[config.mk]
export PLATFORM = ihp-sg13g2
export DESIGN_NAME = fifo_sync_thresh
export DESIGN_NICKNAME = d
export VERILOG_FILES = /design/src/rtl/fifo_pkg.sv /design/src/rtl/fifo_mem.sv /design/src/rtl/fifo_sync_thresh.sv
export SDC_FILE = /design/constraint.sdc
export NUM_CORES = 1
export LEC_CHECK = 0
export CAP_MARGIN = 30
export CORE_UTILIZATION = 55
export DETAILED_ROUTE_END_ITERATION = 12
export DONT_BUFFER_PORTS = 1
export GPL_ROUTABILITY_DRIVEN = 1
export GPL_TIMING_DRIVEN = 0
export PLACE_DENSITY = 0.77
export SYNTH_ARGS = -nofsm -noshare
export SYNTH_HDL_FRONTEND = slang
export SYNTH_SLANG_ARGS = --single-unit
[constraint.sdc]
create_clock -name clk -period 1.3 [get_ports clk]
set_input_delay 0 -clock clk [delete_from_list [all_inputs] [get_ports clk]]
set_output_delay 0 -clock clk [all_outputs]
set_load 0.02 [all_outputs]
[src/rtl/fifo_pkg.sv]
// Shared definitions for the threshold FIFO: count-width helper and a status bundle
// so flag decoding can be reused by neighbouring blocks.
package fifo_pkg;

  function automatic int cnt_width(input int depth);
    return $clog2(depth + 1);
  endfunction

  typedef struct packed {
    logic empty;
    logic full;
    logic almost_empty;
    logic almost_full;
    logic overflow;
    logic underflow;
  } fifo_status_t;

endpackage

[src/rtl/fifo_mem.sv]
// DEPTH x WIDTH storage with one synchronous write port and one asynchronous read port.
module fifo_mem #(
  parameter int DEPTH = 8,
  parameter int WIDTH = 8,
  parameter int PTR_W = 3
) (
  input  logic             clk,
  input  logic             i_we,
  input  logic [PTR_W-1:0] i_waddr,
  input  logic [WIDTH-1:0] i_wdata,
  input  logic [PTR_W-1:0] i_raddr,
  output logic [WIDTH-1:0] o_rdata
);

  logic [WIDTH-1:0] r_mem [DEPTH];

  // NOTE: storage has no reset; pointers and count define validity, so contents never need clearing.
  always_ff @(posedge clk) begin
    if (i_we) r_mem[i_waddr] <= i_wdata;
  end

  assign o_rdata = r_mem[i_raddr];

endmodule

[src/rtl/fifo_sync_thresh.sv]
// Single-clock FIFO of any depth with occupancy count, programmable almost flags,
// sticky overflow/underflow, synchronous flush and FWFT or registered read data.
module fifo_sync_thresh
  import fifo_pkg::*;
#(
  parameter int DEPTH    = 8,
  parameter int WIDTH    = 8,
  parameter int AF_LEVEL = DEPTH - 1,
  parameter int AE_LEVEL = 1,
  parameter bit FWFT     = 1'b1,
  localparam int CNT_W   = cnt_width(DEPTH)
) (
  input  logic             clk,
  input  logic             rstn,
  input  logic             flush,
  input  logic             push,
  input  logic             pop,
  input  logic [WIDTH-1:0] write,
  output logic [WIDTH-1:0] read,
  output logic [CNT_W-1:0] count,
  output logic             empty,
  output logic             full,
  output logic             almost_empty,
  output logic             almost_full,
  input  logic             err_clr,
  output logic             overflow,
  output logic             underflow
);

  localparam int PTR_W = $clog2(DEPTH);
  localparam logic [PTR_W-1:0] LAST_PTR = PTR_W'(DEPTH - 1);

  if (DEPTH < 2) begin : g_bad_depth
    $error("fifo_sync_thresh: DEPTH must be >= 2");
  end
  if (AF_LEVEL < 1 || AF_LEVEL > DEPTH) begin : g_bad_af
    $error("fifo_sync_thresh: AF_LEVEL must be in 1..DEPTH");
  end
  if (AE_LEVEL < 0 || AE_LEVEL >= DEPTH) begin : g_bad_ae
    $error("fifo_sync_thresh: AE_LEVEL must be in 0..DEPTH-1");
  end

  logic [PTR_W-1:0] r_wptr, r_rptr;
  logic [CNT_W-1:0] r_count;
  logic             r_overflow, r_underflow;
  logic             w_pop_ok, w_push_ok, w_we;
  logic [WIDTH-1:0] w_rdata;
  fifo_status_t     w_status;

  function automatic logic [PTR_W-1:0] ptr_inc(input logic [PTR_W-1:0] p);
    return (p == LAST_PTR) ? '0 : p + 1'b1;
  endfunction

  always_comb begin
    w_status.empty        = (r_count == '0);
    w_status.full         = (r_count == CNT_W'(DEPTH));
    w_status.almost_empty = (r_count <= CNT_W'(AE_LEVEL));
    w_status.almost_full  = (r_count >= CNT_W'(AF_LEVEL));
    w_status.overflow     = r_overflow;
    w_status.underflow    = r_underflow;
  end

  // A pop frees a slot on the same edge, so a full FIFO still takes a push alongside a pop.
  assign w_pop_ok  = pop && !w_status.empty;
  assign w_push_ok = push && (!w_status.full || w_pop_ok);
  assign w_we      = w_push_ok && rstn && !flush;

  // NOTE: sequential state uses non-blocking assignments so every register sees pre-edge values.
  always_ff @(posedge clk) begin
    if (!rstn || flush) begin
      r_wptr  <= '0;
      r_rptr  <= '0;
      r_count <= '0;
    end else begin
      if (w_push_ok) r_wptr <= ptr_inc(r_wptr);
      if (w_pop_ok)  r_rptr <= ptr_inc(r_rptr);
      r_count <= r_count + CNT_W'(w_push_ok) - CNT_W'(w_pop_ok);
    end
  end

  // Flush leaves the sticky errors alone; a fresh error outranks err_clr.
  always_ff @(posedge clk) begin
    if (!rstn) begin
      r_overflow  <= 1'b0;
      r_underflow <= 1'b0;
    end else begin
      if (!flush && push && !w_push_ok) r_overflow <= 1'b1;
      else if (err_clr)                 r_overflow <= 1'b0;
      if (!flush && pop && !w_pop_ok)   r_underflow <= 1'b1;
      else if (err_clr)                 r_underflow <= 1'b0;
    end
  end

  fifo_mem #(
    .DEPTH(DEPTH),
    .WIDTH(WIDTH),
    .PTR_W(PTR_W)
  ) u_mem (
    .clk    (clk),
    .i_we   (w_we),
    .i_waddr(r_wptr),
    .i_wdata(write),
    .i_raddr(r_rptr),
    .o_rdata(w_rdata)
  );

  if (FWFT) begin : g_fwft
    assign read = w_rdata;
  end else begin : g_reg_read
    logic [WIDTH-1:0] r_read;
    always_ff @(posedge clk) begin
      if (!rstn || flush) r_read <= '0;
      else if (w_pop_ok)  r_read <= w_rdata;
    end
    assign read = r_read;
  end

  assign count        = r_count;
  assign empty        = w_status.empty;
  assign full         = w_status.full;
  assign almost_empty = w_status.almost_empty;
  assign almost_full  = w_status.almost_full;
  assign overflow     = w_status.overflow;
  assign underflow    = w_status.underflow;

endmodule

==> impl_results.md, run 1 <==
* Outcome: finished, violations left
* Failing checks: max-fanout violations
* Max stage delay on crit path at 230 ps
* Maxcap violations at 0
* P per Cell Area at between 600 and 700 nW/um2
* Grt ovf at 0
* N_taps at 0
* Die H at 146 um
* Iter 0 DRT Violations at 149
* Clk sink count at 79
* Nets at between 400 and 500
* Crit path capture type: flip-flop
* Post-route DRC at 0
* Via-to-Cell Ratio at 5.89
* Sequential area share after synthesis at 57.5%
* Most frequent cells in the layout: tiehi (79), dfrbpq_1 (75), mux2_1 (71), buf_8 (20), mux4_1 (16)
* Total global-route track usage at 7.41%
* Area of the multi-input gates at 2690 um2
* Final hold vios at 0
* Final GP Congestion at 0.510
* Cell family with the largest share of critical-path delay: buffers and inverters
* Worst path buffer plus inverter count at 3
* Max-fanout violation count at 1
* First-pass GRT wire length at ~17000 um
* Die footprint at 21200 um2
* Worst path slowest cell: dfrbpq_2
* Top cells by area, synth: dfrbpq_1 (58%), mux2_1 (20%), mux4_1 (9.1%)
* Top cell by count, worst path: buf_16
* Worst Reg-to-Reg Cells at 7
* Switching part of the total power at 15.2%
* Final worst-path cycle share at 96.7%
* Syn Inst Count at 260
* FF+latch count, synth at 79
* Pre-antenna DRT Iters at 4
* RSZ-0062 raised after global routing: yes
* Number of vias in the routed layout at around 2300
* Final Instance Count excl. Fillers at 391
* Syn Std Cell Area at 6730 um2
* Crit Path Class: flip-flop to flip-flop
* R2r startpoint: count[3]
* Core ar. at about 12000 um2
* Net switching power figure at 820 uW
* Synthesized area per cell at 25.9 um2
* Final non-filler cell area at about 8300 um2
* Slew Limit Fails at 0
* Setup ws final at about 43 ps
* Leak at 271 nW
* Drt wl/cell at 28.1 um
* Crit path depth at 7
* FP Rows at 28
* Share of post-route cells with drive strength above 1 at roughly 14%
* Worst R2R Setup Slack at 40 ps
* Clock Latency Late Sink at around 330 ps
* Hold depth at 2
* Final WL at 11000 um
* Yosys top cell area share at 57.5%
* Top cell type by total area after synthesis: dfrbpq_1
* Hold_ws at 188 ps
* Fillers at 479
* CP startpoint: count[3]
* Starting Density at 57.8%
* Placed cell area at 7340 um2
* Worst hold path type: input pin to flip-flop
* H-tree lvl count at 4
* Largest net degree at the start of global routing at 17
* Crit path DAT at 1470 ps
* Slew HR at 87.2%
* Clock transition at path regs at 40 ps
* Port Buffers at 0
* Clock Power Share at 28.7%
* Hold wc startpoint: rstn
* Routed Antenna Nets at 0
* I/O pins at 32
* Minimum clock period at about 1300 ps
* Seq. cell area at 3880 um2
* Clock root buffer master: buf_4
* N_diodes at 0
* Final setup fails at 0
* Ys Warns at 1
* Commonest non-fill, non-tap cell in the layout: tiehi
* Hold EP: overflow
* Flop pwr share at 65.0%
* Crit path cell chain: buf_16, buf_16, nor2b_2, a21o_2, nor4_2, buf_2, mux2_1
* Maximum vdd drop at 7210 uV
* Clk buf depth at 2
* Worst flop-to-flop path endpoint: u_mem.r_mem[6][6]
* Horiz. Die Dim at between 100 and 150 um
* Vias in the first global route at 2419
* Placed cells at 344
* Final setup skew at 4.11 ps
* P_int at 4.57 mW
* Req. time, crit path at roughly 1500 ps
* F_max at 796 MHz
* Initial antenna violation count at 0
* Area delta synth->final at 23.2%
* CTS tree: built
* Crit Path Max Fanout at 6
* Gate power share at 6.2%
* DP HPWL at 7360 um
* Critical Path Start Type: flip-flop
* Post-place setup slack at -441 ps
* Distinct cells, synth at 30
* Worst-margin pin slew at 321 ps
* Total CTS buffers at 17
[routing by layer]
metal / wire length (um) / GRT usage, %
Metal4: 67 / 0
Metal2: 6110 / 18.8
Metal5: 0 / 0
Metal3: 4820 / 11.7
[synth_stat cells (all sizes together)]
library cell and number:
nor4 3, nand2 5, a22oi 2, mux4 16, nand3 9, mux2 73
tiehi 1, and4 3, dfrbpq 79, nor2b 6, and2 3, o21ai 5
nand4 4, nand2b 4, a21o 1, a21oi 6, nor3 4, buf 12
or4 1, inv 7, xor2 3, nor2 11, xnor2 2
[how the worst max path moves through the flow]
stage | slack (ps) | end
floorplan | 10 | u_mem.r_mem[2][0]
global placement | -320 | u_mem.r_mem[2][7]
detailed placement | -440 | u_mem.r_mem[6][1]
CTS | 6 | read[4]
global route | -50 | u_mem.r_mem[6][5]
finish | 40 | u_mem.r_mem[6][6]
[through the flow]
step	utilization (%)	total power [mW]	TNS (ps)
2_1_floorplan	-	3.77	0
3_3_place_gp	62.7	3.81	-7120
3_5_place_dp	63.1	3.82	-19270
4_1_cts	70.1	5.41	0
5_1_grt	71.2	5.55	-164
6_report	71.2	5.39	0
[power by group through the flow]
stage               combinational (mW)  clock, mW  sequential, mW
detailed placement               0.284          0            3.54
global placement                 0.280          0            3.53
global route                     0.370       1.67            3.51
floorplan                        0.248          0            3.52
finish                           0.337       1.55            3.50
CTS                              0.335       1.57            3.50
[flip-flops by register name (all words and copies together), names as in the netlist, named ones only]
name	count
underflow	1
r_wptr	3
overflow	1
r_rptr	3
u_mem.r_mem	64
count	4
[cells by family (layout without fill, tap and decap cells)]
group | after synthesis | count (layout) | share of synthesized area (%)
compound gates | 14 | 14 | 2.02
xor+xnor | 5 | 5 | 1.08
simple gates | 53 | 53 | 8.01
buf+inv | 19 | 72 | 2.51
other cells | 1 | 79 | 0.108
mux | 89 | 89 | 28.7
flops | 79 | 79 | 57.5
[what timing repair did]
| action | in CTS | in global routing |
|---|---|---|
| pin swaps | 8 | 1 |
| resized for setup | 21 | 7 |
| endpoints found under the setup margin | 75 | 62 |
| setup buffers | 10 | 11 |
| hold endpoints to repair | 78 | 0 |
| hold buffers | 14 | 0 |
[area by class of cell]
type / count / share of cell area [%]
flip-flops and latches: 79 / 46.8
clock inverters: 1 / 0.0657
repair buffers: 41 / 7.05
tie cells: 79 / 6.92
inverters: 7 / 0.460
plain buffers: 6 / 1.49
clock buffers: 17 / 4.73
multi-input cells: 161 / 32.5
Note: power is estimated with default switching activity, not from simulation.
==> run 2: changes to the inputs <==
--- a/config.mk
+++ b/config.mk
@@ -7,11 +7,14 @@
 export LEC_CHECK = 0
 export CAP_MARGIN = 30
 export CORE_UTILIZATION = 55
+export CTS_BUF_LIST = sg13g2_buf_16
+export CTS_CLUSTER_DIAMETER = 30
 export DETAILED_ROUTE_END_ITERATION = 12
 export DONT_BUFFER_PORTS = 1
 export GPL_ROUTABILITY_DRIVEN = 1
 export GPL_TIMING_DRIVEN = 0
 export PLACE_DENSITY = 0.77
+export SETUP_SLACK_MARGIN = 0.3
 export SYNTH_ARGS = -nofsm -noshare
 export SYNTH_HDL_FRONTEND = slang
 export SYNTH_SLANG_ARGS = --single-unit
==> run 2 against run 1 <==
Net effect:
- the flow still finishes with violations (max-fanout violations)
- first-iteration DRC count rose by 14%
- largest cell class unchanged
- highest routed layer unchanged
- sequential power barely moved
- hold slack got worse by 160 ps
- sequential cell count did not move
- non-clock buffer count rose by 13
- clock-buffer cell count did not move
- power rose by 23%
- largest power group unchanged
- critical endpoint is now u_mem.r_mem[1][7]
- final cell count rose by 6.9%
- sequential share of layout area fell by 5.0 points
- combinational power rose by 11%
- global-route usage rose by 0.91 points
- fmax fell by 2.8%
==> impl_results.md, run 2 (synthesis results as in run 1) <==
* Starting Density at 57.8%
* Horiz. Die Dim at 146 um
* Final hold vios at 0
* Setup ws final at 6.26 ps
* Failing checks: max-fanout violations
* Crit Path Max Fanout at 8
* Maximum vdd drop at 14000 uV
* Cell family with the largest share of critical-path delay: buffers and inverters
* Largest register FFs at 64
* Die H at roughly 150 um
* DP HPWL at 7420 um
* Top cell by count, worst path: buf_16
* P per Cell Area at just over 700 nW/um2
* Clock Power Share at 41.2%
* Req. time, crit path at ~1400 ps
* Post-place setup slack at -398 ps
* Routed Antenna Nets at 0
* Outcome: finished, violations left
* Initial antenna violation count at 0
* P_int at 5.59 mW
* RSZ-0062 raised after global routing: yes
* Slew HR at 87.3%
* Max-fanout violation count at 1
* Die footprint at 21200 um2
* N_taps at 0
* Clk buf depth at 2
* DR WL Metal4 at approximately 380 um
* Final worst-path cycle share at 99.5%
* Clock root buffer master: buf_16
* Vias in the first global route at 2662
* Crit Path Class: flip-flop to flip-flop
* Share of post-route cells with drive strength above 1 at roughly a fifth
* Pre-antenna DRT Iters at 4
* Final non-filler cell area at 9280 um2
* Crit path DAT at 1390 ps
* Final GP Congestion at 0.508
* Max Used Layer: Metal4
* I/O pins at 32
* Util after Layout at 79.8%
* Hold depth at 4
* Crit path cell chain: buf_16, buf_16, nor2b_2, buf_2, nand2_2, nand4_1, buf_8, mux2_1
* Clock transition at path regs at 20 ps
* Leak at around 250 nW
* Via-to-Cell Ratio at approximately 6
* Hold_ws at between 30 and 40 ps
* Area delta synth->final at 38.0%
* Critical Path Start Type: flip-flop
* Port Buffers at 0
* Total global-route track usage at 8.32%
* Final setup skew at 3.59 ps
* Fillers at 360
* Setup TNS at 0 ps
* CTS tree: built
* Maxcap violations at 0
* Largest net degree at the start of global routing at 17
* Grt ovf at 0
* F_max at slightly below 800 MHz
* Crit path depth at 8
* FP Rows at 28
* Worst path slowest cell: nand4_1
* Placed cell area at 7370 um2
* Iter 0 DRT Violations at 170
* Gate power share at around 5.6%
* Nets at 419
* Most frequent cells in the layout: tiehi (79), dfrbpq_1 (74), mux2_1 (65), buf_16 (25), inv_1 (21)
* Post-route DRC at 0
* Net switching power figure at 1.02 mW
* Worst-margin pin slew at 318 ps
* Switching part of the total power at 15.5%
* H-tree lvl count at 4
* Slew Limit Fails at 0
* First-pass GRT wire length at between 15000 and 20000 um
* Flop pwr share at 53.2%
* Clock Latency Late Sink at 210 ps
* Routed Metal3 length at approximately 5200 um
* Total CTS buffers at 17
* Final WL at 12700 um
* Max stage delay on crit path at approximately 240 ps
* Clk sink count at 79
* Core ar. at 11600 um2
* N_diodes at 0
* Biggest register: u_mem.r_mem
* Drt wl/cell at 30.3 um
* Commonest non-fill, non-tap cell in the layout: tiehi
* Worst Reg-to-Reg Cells at 8
* Final setup fails at 0
* Worst hold path type: input pin to flip-flop
* Wl on Metal2 at 7090 um
* Crit path capture type: flip-flop
* Number of vias in the routed layout at roughly 2500
* Minimum clock period at 1290 ps
* Worst path buffer plus inverter count at 4
## run 2: changes by cell type in the layout (fill, tap and decap cells not counted), sizes merged
cell / before / now
buf: 50 / 62
dlygate4sd3: 14 / 15
inv: 8 / 22
## run 2: path summary, 6_finish.rpt
path / from / endpoint / slack, ps
hold / removal: push / overflow / 30
hold reg to reg: u_mem.r_mem[5][0] / u_mem.r_mem[5][0] / 310
setup reg to reg: count[3] / u_mem.r_mem[1][7] / 6
setup / recovery: count[3] / u_mem.r_mem[1][7] / 6
## run 2: what timing repair did
action                                  CTS  global route
hold endpoints to repair                 75            16
pin swaps                                18            13
endpoints found under the setup margin   89            90
setup buffers                            22             5
resized for setup                        65            16
hold buffers                             13             2
## run 2: layout make-up
| type | instances | area (um2) | area share, % |
|---|---|---|---|
| clock buffers | 17 | 771 | 8.31 |
| repair buffers | 48 | 882 | 9.50 |
| inverters | 7 | 50.8 | 0.547 |
| plain buffers | 12 | 301 | 3.24 |
| flip-flops and latches | 79 | 3880 | 41.8 |
| clock inverters | 15 | 81.6 | 0.880 |
| multi-input cells | 161 | 2740 | 29.6 |
| tie cells | 79 | 573 | 6.18 |
## run 2: layer usage
metal   track usage, %  up-vias
Metal3            12.3       59
Metal2            22.1     1181
Metal5               0        -
Metal4          0.0434        0
Metal1               -     1269
## run 2: power groups by stage
stage / clock network (mW) / registers, mW / logic [mW]
global route: 2.86 / 3.53 / 0.405
floorplan: 0 / 3.52 / 0.250
CTS: 2.76 / 3.51 / 0.347
finish: 2.72 / 3.52 / 0.373
global placement: 0 / 3.53 / 0.279
detailed placement: 0 / 3.54 / 0.286
## run 2: worst register-to-register path, stage delays in order (launching register included)
cell and delay [ps]:
dfrbpq_2 230, buf_16 100, buf_16 70, nor2b_2 90, buf_2 80, nand2_2 60
nand4_1 240, buf_8 180, mux2_1 140
## run 2: per-stage QoR
stage / instances / power, mW
after floorplan: 338 / 3.77
after detailed placement: 344 / 3.82
after CTS: 411 / 6.62
final: 418 / 6.62
after global routing: 418 / 6.79
after global placement: 338 / 3.81
==> run 3: changes to the inputs <==
--- a/config.mk
+++ b/config.mk
@@ -17,4 +17,5 @@
 export SETUP_SLACK_MARGIN = 0.3
 export SYNTH_ARGS = -nofsm -noshare
 export SYNTH_HDL_FRONTEND = slang
+export SYNTH_HIERARCHICAL = 1
 export SYNTH_SLANG_ARGS = --single-unit
==> run 3 against run 2 <==
Net effect:
- the run still ends with max-fanout violations unresolved
- register-to-register slack gained 60 ps
- die area shrank 0.51%
- synthesized area shrank 0.67%
- clock skew grew 1.2 ps
- final cell count shrank 4.3%
- critical path depth shrank 1
- combinational power grew 9.4%
- clock-buffer cell count is the same
- synthesized cell count shrank 1.2%
- clock power is essentially flat
- largest cell class unchanged
- largest power group unchanged
==> impl_results.md, run 3 <==
* Outcome: finished, violations left
* Failing checks: max-fanout violations
* Synthesized area per cell at ~26 um2
* Iter 0 DRT Violations at 110
* Fillers at 425
* FP Rows at 28
* Clock Latency Late Sink at 210 ps
* Post-route DRC at 0
* Routed Antenna Nets at 0
* Worst R2R Setup Slack at 70 ps
* Largest register FFs at 64
* Most frequent cells in the layout: tiehi (76), dfrbpq_1 (70), mux2_1 (64), buf_16 (22), inv_1 (20)
* Clock transition at path regs at 20 ps
* H-tree lvl count at 4
* Largest family of logic cells by synthesized area: multiplexers
* DP HPWL at 7000 um
* FF+latch count, synth at between 70 and 80
* Final non-filler cell area at 8810 um2
* Total global-route track usage at 7.65%
* Tot Pwr at 6.55 mW
* Net switching power figure at roughly 1.0 mW
* Final worst-path cycle share at 94.5%
* P_int at approximately 5.5 mW
* Worst-margin pin slew at 250 ps
* First-pass GRT wire length at 17500 um
* Crit path DAT at 1320 ps
* Pre-antenna DRT Iters at 4
* Yosys top cell area share at 55.7%
* Worst Reg-to-Reg Cells at 7
* Area delta synth->final at 31.8%
* Starting Density at 57.4%
* Syn Inst Count at 257
* Number of vias in the routed layout at 2314
* Synth Flop Type: dfrbpq_1
* Total CTS buffers at 17
* Leak at 261 nW
* N_diodes at 0
* Drt wl/cell at roughly 28 um
* Grt ovf at 0
* XOR/XNOR share of the synthesized area at 1.52%
* Syn Std Cell Area at 6680 um2
* Top cell type by total area after synthesis: dfrbpq_1
* Maxcap violations at 0
* Compound-Gate Fraction of Synth Area at under 10%
* Biggest register: u_mem/r_mem
* Top cells by area, synth: dfrbpq_1 (56%), mux2_1 (20%), mux4_1 (9.1%)
* Seq. cell area at approximately 3700 um2
* Worst hold path type: input pin to flip-flop
* GR Util Metal2 at between 20% and 30%
* Ys Warns at 4
* Final hold vios at 0
* Crit path capture type: flip-flop
* Minimum clock period at 1230 ps
* Simple-gate share of the synthesized area at 8.15%
* Commonest non-fill, non-tap cell in the layout: tiehi
* Core ar. at 11600 um2
* Hold depth at 3
* Largest net degree at the start of global routing at 17
* Nets at 401
* Clk buf depth at 2
* Max-fanout violation count at 1
* Distinct cells, synth at 34
* Port Buffers at 0
* Clock Power Share at 41.6%
* Commonest cells in the netlist: dfrbpq_1 (76), mux2_1 (72), mux4_1 (16)
* Die H at approximately 150 um
* Crit Path Class: flip-flop to flip-flop
* Via-to-Cell Ratio at 5.79
* Top-count cell post-synth: dfrbpq_1
* Final setup skew at 4.80 ps
* Clk sink count at 76
* Maximum vdd drop at ~6600 uV
* Placed cell area at about 7300 um2
* Initial antenna violation count at 0
* Hold wc startpoint: push
* N_taps at 0
* CTS tree: built
* Flop pwr share at 52.2%
* Final GP Congestion at 0.458
* Metal3 usage at 10.7%
* I/O pins at 32
* Clock root buffer master: buf_16
* RSZ-0062 raised after global routing: yes
* Share of post-route cells with drive strength above 1 at 18.5%
* Crit Path Max Fanout at 8
* Switching part of the total power at between 15 and 20%
* Slew Limit Fails at 0
* R2r startpoint: count[3]
* Sequential area share after synthesis at 55.7%
* Vias in the first global route at between 2000 and 2500
* Area of the multi-input gates at between 2000 and 3000 um2
* Hold EP: count[0]
* Final setup fails at 0
* Mux cell area share after synthesis at 28.7%
* F_max at between 800 and 900 MHz
* Die footprint at roughly 21000 um2
* Hold_ws at ~38 ps
* Req. time, crit path at 1390 ps
* Critical Path Start Type: flip-flop
* Layer with the highest usage: Metal2
* Worst flop-to-flop path endpoint: u_mem/r_mem[6][1]
* Slew HR at between 90% and 100%
* Metal4 GRT Util at 0.0872%
* Final WL at between 10000 and 15000 um
* P per Cell Area at 743 nW/um2
* Horiz. Die Dim at 145 um
* Gate power share at 6.2%
## run 3: cell count changes after synthesis, moves of 3 or more
cell	before	now
buf_1	8	1
buf_8	0	3
dfrbpq_1	79	76
nand2b_2	1	5
nand3_1	9	6
nand4_1	4	1
nor2_2	0	6
## run 3: cell families after synthesis
logic type / Yosys count
AND/OR/NAND/NOR: 55
buffers and inverters: 14
XOR/XNOR: 7
other: 2
multiplexers: 88
AO/OA/AOI/OAI: 15
flip-flops: 76
## run 3: critical path: stages (launching register included)
cell and delay [ps]:
dfrbpq_2 240, nor2b_2 120, a21o_1 130, nor2_2 80, nand2b_2 120, nor2_2 140, buf_8 120, mux2_1 160
## run 3: worst max path at each step
stage / slack, ps / end / cells past startpoint / startpoint
floorplan: 190 / u_mem/r_mem[6][0] / 6 / count[1]
global route: 7 / u_mem/r_mem[6][3] / 7 / count[3]
detailed placement: -30 / u_mem/r_mem[6][7] / 6 / count[1]
finish: 70 / u_mem/r_mem[6][1] / 7 / count[3]
CTS: 110 / u_mem/r_mem[0][4] / 7 / count[3]
global placement: -30 / u_mem/r_mem[3][4] / 6 / count[0]
## run 3: final cells by class
type                    instances  area share [%]
plain buffers                   9            2.74
tie cells                      76            6.26
inverters                       5           0.309
flip-flops and latches         76            42.4
multi-input cells             165            31.2
clock buffers                  17            8.75
repair buffers                 37            7.48
clock inverters                15           0.927
## run 3: power groups by stage
stage	registers [mW]	logic (mW)	clock network, mW
after global placement	3.44	0.337	0
after global routing	3.43	0.448	2.85
after floorplan	3.42	0.305	0
after CTS	3.42	0.401	2.75
final	3.42	0.408	2.72
after detailed placement	3.44	0.343	0
## run 3: stage by stage
| step | setup WS [ps] | TNS, ps | util, % | cells |
|---|---|---|---|---|
| 3_3_place_gp | -33.3 | -778 | 62.4 | 331 |
| 2_1_floorplan | 189 | 0 | - | 331 |
| 5_1_grt | 7.20 | 0 | 75.7 | 400 |
| 4_1_cts | 113 | 0 | 75.2 | 395 |
| 6_report | 71.2 | 0 | 75.7 | 400 |
| 3_5_place_dp | -27.0 | -619 | 62.6 | 335 |
## run 3: metal layers
layer	routed length (um)	part of all wire (%)	vias to the layer above
Metal2	6620	59	1082
Metal4	95	0.85	0
Metal1	-	-	1209
Metal5	0	0	-
Metal3	4490	40	23
## run 3: timing repair
action                                 in CTS  in global routing
setup endpoints to repair                  72                 75
gates resized for setup                    24                  3
pin swaps                                   6                  7
cloned                                      0                  0
hold buffers                               14                  0
setup buffers                              14                  5
endpoints found under the hold margin      71                  0
